[config.mk]
export PLATFORM = ihp-sg13g2
export DESIGN_NAME = lmsm_sequencer
export DESIGN_NICKNAME = d
export VERILOG_FILES = /design/src/rtl/risc_pkg.sv /design/src/rtl/lsb_pick8.sv /design/src/rtl/lmsm_sequencer.sv
export SDC_FILE = /design/constraint.sdc
export NUM_CORES = 1
export LEC_CHECK = 0
export BUFFER_PORTS_ARGS = -buffer_cell sg13g2_buf_1
export CORE_ASPECT_RATIO = 1.4
export CORE_MARGIN = 20
export CORE_UTILIZATION = 37
export CTS_BUF_LIST = sg13g2_buf_16
export CTS_CLUSTER_DIAMETER = 50
export CTS_CLUSTER_SIZE = 6
export DETAILED_ROUTE_END_ITERATION = 8
export PLACE_DENSITY_LB_ADDON = 0.1
export SLEW_MARGIN = 30
export SYNTH_ARGS = -nofsm -noshare
export SYNTH_HDL_FRONTEND = slang
export SYNTH_SLANG_ARGS = --single-unit
[constraint.sdc]
create_clock -name clk -period 3.3 [get_ports clk]
set_input_delay 0.495 -clock clk [delete_from_list [all_inputs] [get_ports clk]]
set_output_delay 0.495 -clock clk [all_outputs]
set_load 0.005 [all_outputs]
[src/rtl/risc_pkg.sv]
// Shared definitions for the 16-bit 5-stage pipeline: opcodes, widths and the
// LM/SM sequencer state encoding.
package risc_pkg;

  localparam int XLEN = 16;
  localparam int NREG = 8;

  localparam logic [3:0] OP_LM = 4'b0110;
  localparam logic [3:0] OP_SM = 4'b0111;

  typedef enum logic {
    SEQ_IDLE = 1'b0,
    SEQ_RUN  = 1'b1
  } seq_state_e;

endpackage

[src/rtl/lsb_pick8.sv]
// Lowest-set-bit encoder for an 8-bit register list: binary index, one-hot
// isolation of that bit, and a flag for "exactly one bit set".
module lsb_pick8 (
  input  logic [7:0] vec,
  output logic [2:0] idx,
  output logic [7:0] onehot,
  output logic       single
);

  // Scanning downward lets the lowest set bit overwrite any higher one.
  always_comb begin
    idx = 3'd0;
    for (int i = 7; i >= 0; i--) begin
      if (vec[i]) idx = 3'(i);
    end
  end

  assign onehot = vec & (~vec + 8'd1);
  assign single = (vec != 8'd0) && ((vec & (vec - 8'd1)) == 8'd0);

endmodule

[src/rtl/lmsm_sequencer.sv]
// Expands LM/SM in decode into one LW/SW-style micro-op per cycle, ascending
// R0..R7, while stalling fetch/decode until the last micro-op is accepted.
module lmsm_sequencer
  import risc_pkg::*;
#(
  parameter int XLEN = risc_pkg::XLEN,
  parameter int NREG = risc_pkg::NREG
) (
  input  logic            clk,
  input  logic            rst,
  input  logic            id_valid,
  input  logic [15:0]     id_instr,
  input  logic [XLEN-1:0] id_base,
  input  logic            hold,
  input  logic            flush,
  output logic            stall_front,
  output logic            seq_take,
  output logic            uop_valid,
  output logic            uop_load,
  output logic [2:0]      uop_reg,
  output logic [XLEN-1:0] uop_addr,
  output logic            uop_last
);

  localparam int CW = $clog2(NREG);

  seq_state_e      state_q, state_d;
  logic [NREG-1:0] mask_q, mask_d;
  logic [XLEN-1:0] base_q, base_d;
  logic [CW-1:0]   cnt_q, cnt_d;
  logic            is_load_q, is_load_d;

  logic [3:0]      opcode;
  logic [NREG-1:0] list;
  logic            is_lmsm;
  logic            run;
  logic            accept;
  logic [2:0]      pick_idx;
  logic [7:0]      pick_onehot;
  logic            pick_single;
  logic            unused_instr_bits;

  assign opcode            = id_instr[15:12];
  assign list              = id_instr[NREG-1:0];
  assign is_lmsm           = (opcode == OP_LM) || (opcode == OP_SM);
  assign unused_instr_bits = ^id_instr[11:NREG];
  assign run               = (state_q == SEQ_RUN);

  lsb_pick8 u_pick (
    .vec    (mask_q),
    .idx    (pick_idx),
    .onehot (pick_onehot),
    .single (pick_single)
  );

  // Reset gates the take so every output reads 0 while rst is low.
  assign seq_take    = rst & ~run & id_valid & is_lmsm & ~hold & ~flush;
  assign stall_front = seq_take | (run & ~(pick_single & ~hold));

  assign uop_valid = run & ~flush;
  assign uop_load  = run & is_load_q;
  assign uop_reg   = run ? pick_idx : 3'd0;
  assign uop_addr  = run ? (base_q + XLEN'(cnt_q)) : '0;
  assign uop_last  = run & pick_single;
  assign accept    = uop_valid & ~hold;

  always_comb begin
    state_d   = state_q;
    mask_d    = mask_q;
    base_d    = base_q;
    cnt_d     = cnt_q;
    is_load_d = is_load_q;
    if (seq_take) begin
      mask_d    = list;
      base_d    = id_base;
      is_load_d = (opcode == OP_LM);
      cnt_d     = '0;
      state_d   = (list != '0) ? SEQ_RUN : SEQ_IDLE;
    end else if (run && flush) begin
      // Flush wins over hold and abandons the rest of the list.
      mask_d  = '0;
      state_d = SEQ_IDLE;
    end else if (accept) begin
      mask_d = mask_q & ~pick_onehot;
      cnt_d  = cnt_q + 1'b1;
      if (pick_single) state_d = SEQ_IDLE;
    end
  end

  always_ff @(posedge clk or negedge rst) begin
    if (!rst) begin
      state_q   <= SEQ_IDLE;
      mask_q    <= '0;
      base_q    <= '0;
      cnt_q     <= '0;
      is_load_q <= 1'b0;
    end else begin
      state_q   <= state_d;
      mask_q    <= mask_d;
      base_q    <= base_d;
      cnt_q     <= cnt_d;
      is_load_q <= is_load_d;
    end
  end

endmodule

## After elaboration in Yosys (flattened, before gate mapping)

Cells that the tools add are included.

| operators by class | value |
|---|---|
| add/subtract/negate cells | 4 |
| eq/ne operators | 3 |
| muxes and demuxes | 21 |
| bitwise operators | 21 |
| reductions and logical operators | 11 |

Operators by type and width:

| operator | number |
|---|---|
| two-way mux 3 bit | 12 |
| AND 8 bit | 3 |
| two-way mux 8 bit | 3 |
| adder 16 x 3 -> 16 bit | 1 |
| two-way mux 16 bit | 1 |
| NOT 8 bit | 2 |
| nonzero test 8 bit | 2 |
| AND 1 bit | 11 |
| adder 8 x 1 -> 8 bit, second input constant | 1 |
| == test 4 x 3 -> 1 bit, second input constant | 2 |
| zero test 8 bit | 1 |
| subtractor 8 x 1 -> 8 bit, second input constant | 1 |
| nonzero test 3 bit | 2 |
| two-way mux 1 bit | 5 |
| NOT 1 bit | 4 |
| AND reduction 2 bit | 2 |
| adder 3 x 1 -> 3 bit, second input constant | 1 |
| logical AND 1 bit | 2 |
| inequality test 2 bit, second input constant | 1 |
| nonzero test 2 bit | 1 |
| logical OR 1 bit | 1 |
| OR 1 bit | 1 |

| storage, ports and cells | value |
|---|---|
| register bits | 29 |
| input port bits | 37 |
| output and inout port bits | 24 |
| word-level logic and storage cells | 65 |

## Longest topological paths before layout

Gate-level depths: netlist of run 1.

| logic depth | value |
|---|---|
| word-level depth | 9 |
| depth in mapped cells | 7 |
| depth with buffers taken out | 4 |

## Hierarchy

From an unflattened synthesis of run 1, not the netlist that was laid out.

| second synthesis, totals | value |
|---|---|
| cells, all modules | 246 |
| area, all modules | 3,523.5 um^2 |

Modules (own cells, without submodules):

| module | times used | cells an instance | area an instance (um^2) | sequential area each (um^2) |
|---|---|---|---|---|
| lmsm_sequencer | 1 | 206 | 3,160.6 | 1,420.7 |
| lsb_pick8 | 1 | 40 | 362.8 | 0.0 |

## Worst setup path after synthesis of run 1

Ideal clock, no wire load.

| timing path | value |
|---|---|
| path kind | input -> output |
| start | input port id_instr[15] |
| end | output port stall_front |
| data arrival time | 1,119 ps |
| required time | 2,805 ps |
| path slack | 1,686 ps |
| stages | 6 |
| path buffers | 2 |
| path through | nand2b_1 nor4_1 buf_2 buf_2 nor2_1 a21oi_1 |

| on the way | value |
|---|---|
| cells in the longest elaborated chain, start to end | 6 |
| elaborated cells on any way between the ends | 7 |
| classes of those cells | eq/ne (2); bitwise (4); reduce/logical (1) |

Ends and longest elaborated chain:

| item | RTL line | RTL |
|---|---|---|
| start, declared | lmsm_sequencer.sv:12 | `input logic [15:0] id_instr,` |
| == test 4 x 3 -> 1 bit | lmsm_sequencer.sv:45 | `assign is_lmsm = (opcode == OP_LM) \|\| (opcode == OP_SM);` |
| logical OR 1 bit * | lmsm_sequencer.sv:45 |  |
| AND 1 bit * (3 in a row) | lmsm_sequencer.sv:57 | `assign seq_take = rst & ~run & id_valid & is_lmsm & ~hold & ~flush;` |
| OR 1 bit * | lmsm_sequencer.sv:58 | `assign stall_front = seq_take \| (run & ~(pick_single & ~hold));` |
| end, declared | lmsm_sequencer.sv:16 | `output logic stall_front,` |

Every way passes the cells marked *; elsewhere a longest branch is shown, timed or not.

## Final worst setup path of run 1

| timing path | value |
|---|---|
| start | register cnt_q[0] |
| end | output port uop_addr[15] |

| on the way | value |
|---|---|
| cells in the longest elaborated chain, start to end | 2 |

Ends and longest elaborated chain:

| item | RTL line | RTL |
|---|---|---|
| start, declared | lmsm_sequencer.sv:30 | `logic [CW-1:0] cnt_q, cnt_d;` |
| start signal, assigned | lmsm_sequencer.sv:101 | `cnt_q <= cnt_d;` |
| adder 16 x 3 -> 16 bit | lmsm_sequencer.sv:63 | `assign uop_addr = run ? (base_q + XLEN'(cnt_q)) : '0;` |
| two-way mux 16 bit | lmsm_sequencer.sv:63 |  |
| end, declared | lmsm_sequencer.sv:21 | `output logic [XLEN-1:0] uop_addr,` |

Every way passes these cells.

==> flow_metrics.tcl, run 1 <==
set metrics [dict create \
    status "finished clean" \
    final_cell_mix "75 x buf_1, 29 x mux2_1, 29 x dfrbpq_1, 24 x nand2_1, 24 x nor2_1" \
    viasPerCell 5.85 \
    antenna_found_initial 0 \
    ys_types 28 \
    cp_cell_sequence "a21o_1, a221oi_1, buf_1, buf_1, nor4_1, mux2_1, buf_1" \
    htree_levels 3 \
    ir_worst_vdd_v 0.00302 \
    route.detailed.drc 0 \
    dp_hpwl_um 6330 \
    vias 1766 \
    critPathArrivalTime_ns 1.55 \
    fin_skew_ns 0.00187 \
    grt_pass1_wl_um 12300 \
    drt_iter0_drc 142 \
    period_needed_ns 2.04 \
    numCtsBuffers 9 \
    synth_ff_type "dfrbpq_1" \
    fin_nets 338 \
    layout_commonest_cell "buf_1" \
    fmax_ghz 0.490 \
    critPathKind "reg2out" \
    syn_area_per_cell_um2 15.5 \
    post-route-period-util_pct 61.9 \
    drv_slew 0 \
    taps 0 \
    antennaDiodeCount 0 \
    final_cells 302 \
    rsz0062_at_grt "false" \
    ant_nets 0 \
    fill_cells 572 \
    fanout_violations 0 \
    leakagePower_uw 0.302 \
    core_um2 8940 \
    post_cts_resized 0 \
    multi_input_area_um2 1920 \
    grt_max_degree 9 \
    synth_top_area_share_pct 40.6 \
    port_buffers 56 \
    numPlacedInstances 290 \
    synth_warnings 1 \
    initial_core_util_pct 39.1 \
    synth_area_leaders "dfrbpq_1 41%, mux2_1 15%, nand2_1 5.0%" \
    yosysSeqAreaShare_pct 40.6 \
    rows 29 \
    syn2layout_area_growth_pct 24.5 \
    clock_latency_ns 0.16 \
    drtPass1Iterations 4 \
    grt_pass1_vias 1866 \
    clk_path_buf_depth 2 \
    track_usage_pct 6.04 \
    relSlewSlack_pct 88.2 \
    maxCapViolations 0 \
    synth_area_um2 3500 \
    crit_path_max_incr_delay_ns 0.26 \
    wire_per_inst_um 26.1 \
    place_congestion 0.527 \
    root_buffer "buf_16" \
    die_w_um 122 \
    crit_fanout 8 \
    syn_nets 263 \
    num_io_pins 61 \
    critical_path.endpoint_type "primary output" \
    synth_cells 226 \
    yosysTopAreaCell "dfrbpq_1" \
    setup_violations 0 \
    dieArea_um2 19000 \
    tightest_slew_ns 0.295 \
    hold_class "reg2reg" \
    worstPathRequired_ns 2.80 \
    ys_ff_latch 29 \
    cts_tree "built" \
    startpoint_type "flip-flop" \
    fin_setup_tns_ns 0 \
    hold_buffers 0 \
    cpMaxStageDelayCell "nor4_1" \
    clk_pin_slew_worst_paths_ns 0.02 \
    pre_cts_slack_ns 1.35 \
    routed_wl_um 7890 \
    seqCellArea_um2 1420 \
    hold_viol_final 0 \
    clock_sinks 29 \
    crit_top_cell "buf_1" \
    grt_overflow 0 \
    p_per_area_nw_per_um2 278 \
    drive_gt1_share_pct 3.64 \
    worst_slack_ns 1.26 \
    post-cts-setup-buffers 0 \
    die_h_um 155 \
]
==> per-layer routing <==
metal | vias to the layer above | share of wire [%] | routed length (um) | GRT usage (%)
Metal1 | 973 | - | - | -
Metal2 | 776 | 59 | 4650 | 16.4
Metal3 | 17 | 39 | 3120 | 8.54
Metal4 | 0 | 1.6 | 126 | 0
Metal5 | - | 0 | 0 | 0
==> registers in the layout, summed over array words and instances (netlist names) <==
| signal | flops |
|---|---|
| base_q | 16 |
| cnt_q | 3 |
| is_load_q | 1 |
| mask_q | 8 |
| run | 1 |
==> cell families (layout without fill, tap and decap cells) <==
group,count (synthesis),in the layout,synth area share [%]
XOR/XNOR,9,9,3.73
buffers and inverters,20,96,4.61
AO/OA/AOI/OAI,31,31,8.60
flip-flops,29,29,40.6
multiplexers,29,29,15.0
AND/OR/NAND/NOR,108,108,27.5
==> layout make-up <==
type	instances	area share, %
inverter	9	1.12
clock buffer	9	9.37
timing repair buffer	75	12.5
clock inverter	3	0.375
multi-input combinational	177	44.0
sequential	29	32.6
==> synth_stat cells, types with 2 or more instances <==
| cell type | n |
|---|---|
| buf_2 | 5 |
| nand4_1 | 4 |
| nand2_1 | 24 |
| inv_1 | 9 |
| xnor2_1 | 5 |
| o21ai_1 | 17 |
| nor3_1 | 11 |
| a221oi_1 | 3 |
| dfrbpq_1 | 29 |
| nor2_1 | 24 |
| mux2_1 | 29 |
| and4_1 | 2 |
| a21oi_1 | 10 |
| nand3_1 | 6 |
| xor2_1 | 4 |
| nand2b_1 | 4 |
| buf_1 | 4 |
| and2_1 | 14 |
| nor4_1 | 13 |
==> stage by stage <==
| step | area (um2) | power [uW] | hold WS [ns] | util, % |
|---|---|---|---|---|
| 3_3_place_gp | 3930 | 679 | 0.293 | 44.0 |
| 4_1_cts | 4360 | 1220 | 0.303 | 48.7 |
| 6_report | 4360 | 1210 | 0.304 | 48.7 |
| 3_5_place_dp | 3930 | 680 | 0.296 | 44.0 |
| 5_1_grt | 4360 | 1260 | 0.326 | 48.7 |
| 2_1_floorplan | 3500 | 639 | 0.280 | - |
==> worst max-delay path: cells and delay by family, from the launching register on <==
kind / cells / cell delay [ns]
buffers and inverters: 3 / 0.41
and+or+nand+nor: 1 / 0.26
DFF: 1 / 0.25
AOI/OAI and AO/OA: 2 / 0.25
muxes: 1 / 0.22
==> final timing paths <==
path	depth (start not counted)	slack, ns	startpoint	end
worst max-delay path	7	1.26	cnt_q[0]	uop_addr[15]
worst min-delay path	2	0.30	is_load_q	is_load_q
worst max register to register	6	1.82	run	base_q[11]
worst min register to register	2	0.30	is_load_q	is_load_q
max in group asynchronous	3	2.17	rst	base_q[13]
min in group asynchronous	1	0.61	rst	mask_q[0]
==> report_power, final <==
part	total (uW)	internal, uW	switching [uW]
clock network	535	398	137
registers	570	535	35.6
logic	107	51.2	55.5
Note: power is estimated with default switching activity, not from simulation.
==> run 2: changes to the inputs <==
Settings changed: ABC_AREA set to 1.
Clock period 3.3 ns to 1.7 ns, I/O delays scaled along.
==> run 2 against run 1 <==
Effect of this change:
- the run now ends with setup timing unresolved
- critical path depth rose by 4
- first-iteration DRC count down 44%
- die area is 8.9% lower
- total power increased by 100%
- global-route usage up 0.23 points
- largest cell class unchanged
==> flow_metrics.tcl, run 2 <==
set metrics [dict create \
    drt_iter0_drc 79 \
    syn_area_per_cell_um2 14.4 \
    core_um2 7790 \
    grtUsagemetal4_pct 0.332 \
    synthTopCellsByCount "34 x nor2_1, 29 x dfrbpq_1, 28 x inv_1, 24 x nand2_1" \
    clock_sinks 29 \
    final_cell_mix "99 x buf_1, 29 x nor2_1, 28 x inv_1, 26 x dfrbpq_1, 21 x nand2_1" \
    clock_latency_ns 0.16 \
    synth_area_leaders "dfrbpq_1 46%, nor2_1 8.1%, mux2_1 6.5%" \
    rows 27 \
    taps 0 \
    place_congestion 0.542 \
    drive_gt1_share_pct 15.0 \
    vias 1761 \
    ys_ff_latch 29 \
    fin_util_pct 56.3 \
    grt_pass1_vias 1862 \
    startpoint_type "flip-flop" \
    wire_per_inst_um 22.3 \
    grt_max_degree 9 \
    failed_checks "setup timing" \
    metal3_usage_pct 9.61 \
    numCtsBuffers 9 \
    root_buffer "buf_16" \
    fmax_ghz 0.545 \
    maxCapViolations 0 \
    yosysMostFrequentCell "nor2_1" \
    crit_fanout 4 \
    synth_ff_type "dfrbpq_1" \
    die_h_um 148 \
    fill_cells 454 \
    clk_path_buf_depth 2 \
    track_usage_pct 6.27 \
    fin_setup_tns_ns -0.680 \
    critPathArrivalTime_ns 1.58 \
    tightest_slew_ns 0.307 \
    syn_nets 250 \
    ir_worst_vdd_v 0.00361 \
    routed_wl_um 7460 \
    antennaDiodeCount 0 \
    fin_skew_ns 0.00124 \
    top_regs "base_q x16, mask_q x8, cnt_q x3" \
    yosys.area_share.simple_pct 27.7 \
    synth_area_um2 3060 \
    fanout_violations 0 \
    synth_warnings 1 \
    dp_hpwl_um 5520 \
    synth.area.mux_share_pct 7.16 \
    antenna_found_initial 0 \
    p_per_area_nw_per_um2 558 \
    htree_levels 3 \
    synth-compound-area-share_pct 12.0 \
    die_w_um 117 \
    initial_core_util_pct 39.3 \
    critical_path.endpoint_type "primary output" \
    finalPower_uw 2450 \
    synth_top_area_share_pct 46.4 \
    clk_pin_slew_worst_paths_ns 0.02 \
    drv_slew 0 \
    synth_cells 213 \
    worstPathRequired_ns 1.44 \
    worst_slack_ns -0.136 \
    synth_comb_area_leader "simple AND/OR/NAND/NOR gates" \
    cts_tree "built" \
    dieArea_um2 17300 \
    rsz0062_at_grt "true" \
    grtUsagemetal2_pct 16.0 \
    wl_metal4_um 287 \
    synth_xor_area_share_pct 0.474 \
    route.detailed.drc 0 \
    timing.hold.ws_ns 0.254 \
    relSlewSlack_pct 87.8 \
    busiest_layer "Metal2" \
    port_buffers 56 \
    viasPerCell 5.27 \
    routedLengthmetal2_um 4000 \
    grt_overflow 0 \
    layout_commonest_cell "buf_1" \
    post-route-period-util_pct 108 \
    syn2layout_area_growth_pct 43.0 \
    wl_metal3_um 3180 \
    ys_types 26 \
    pre_cts_slack_ns -0.0222 \
    status "finished with violations" \
    hold_class "in2reg" \
    num_io_pins 61 \
    leakagePower_uw 0.240 \
    grt_pass1_wl_um 11800 \
    fin_nets 370 \
    yosysSeqAreaShare_pct 46.4 \
    setup_violations 8 \
    period_needed_ns 1.84 \
    drtPass1Iterations 4 \
    yosysTopAreaCell "dfrbpq_1" \
    largest_reg_flops 16 \
    critPathKind "reg2out" \
    max_flop_register "base_q" \
    hold_viol_final 0 \
    ant_nets 0 \
]
run 2: power breakdown:
part           switching, uW  internal (uW)  total [uW]
Clock                    264            772        1040
Combinational            144            118         262
Sequential              67.8           1080        1150
run 2: timing repair:
item                                    4_1_cts  5_1_grt
resized for setup                            15       20
setup buffers                                34        6
hold buffers                                  0        0
endpoints found under the setup margin        7       12
pin swaps                                     1        3
run 2: cell type report:
class | count | area (um2) | share of cell area (%)
Multi-Input combinational cell | 151 | 1500 | 34.3
Sequential cell | 29 | 1430 | 32.5
Timing Repair Buffer | 114 | 869 | 19.8
Clock buffer | 9 | 408 | 9.31
Inverter | 28 | 161 | 3.68
Clock inverter | 3 | 16.3 | 0.373
run 2: cell families (layout without fill, tap and decap cells):
| logic type | after synthesis | count (layout) |
|---|---|---|
| muxes | 12 | 12 |
| and+or+nand+nor | 100 | 100 |
| AOI/OAI and AO/OA | 38 | 38 |
| xor gates and xnor gates | 1 | 1 |
| DFF | 29 | 29 |
| buffers and inverters | 33 | 154 |
run 2: path summary, 6_finish.rpt:
check / endpoint / startpoint / slack (ns) / depth (start not counted)
max in group asynchronous: base_q[9] / rst / 0.66 / 5
min in group asynchronous: run / rst / 0.46 / 2
worst min register to register: is_load_q / is_load_q / 0.29 / 2
worst min-delay path: is_load_q / id_instr[12] / 0.25 / 2
worst max-delay path: uop_addr[15] / base_q[2] / -0.14 / 11
worst max register to register: mask_q[2] / run / 0.47 / 9
run 2: metrics by stage:
step | instance area, um2 | instances
CTS | 4320 | 333
finish | 4380 | 334
detailed placement | 3600 | 287
global placement | 3600 | 287
floorplan | 3060 | 213
global route | 4380 | 334
run 2: layer usage:
metal	vias to the layer above	share of wire [%]
Metal5	-	0
Metal4	0	3.8
Metal3	44	43
Metal2	733	54
Metal1	984	-
run 2: worst max-delay path, cell delays in order, from the launching register on:
cell and delay, ns:
dfrbpq_1 0.20, xor2_1 0.16, nand2_2 0.09, nand2_2 0.05, nand4_1 0.14, nor3_2 0.13, nand4_1 0.15, nor3_2 0.14
nand3_1 0.15, nand2b_2 0.05, nor2b_2 0.09, buf_2 0.08
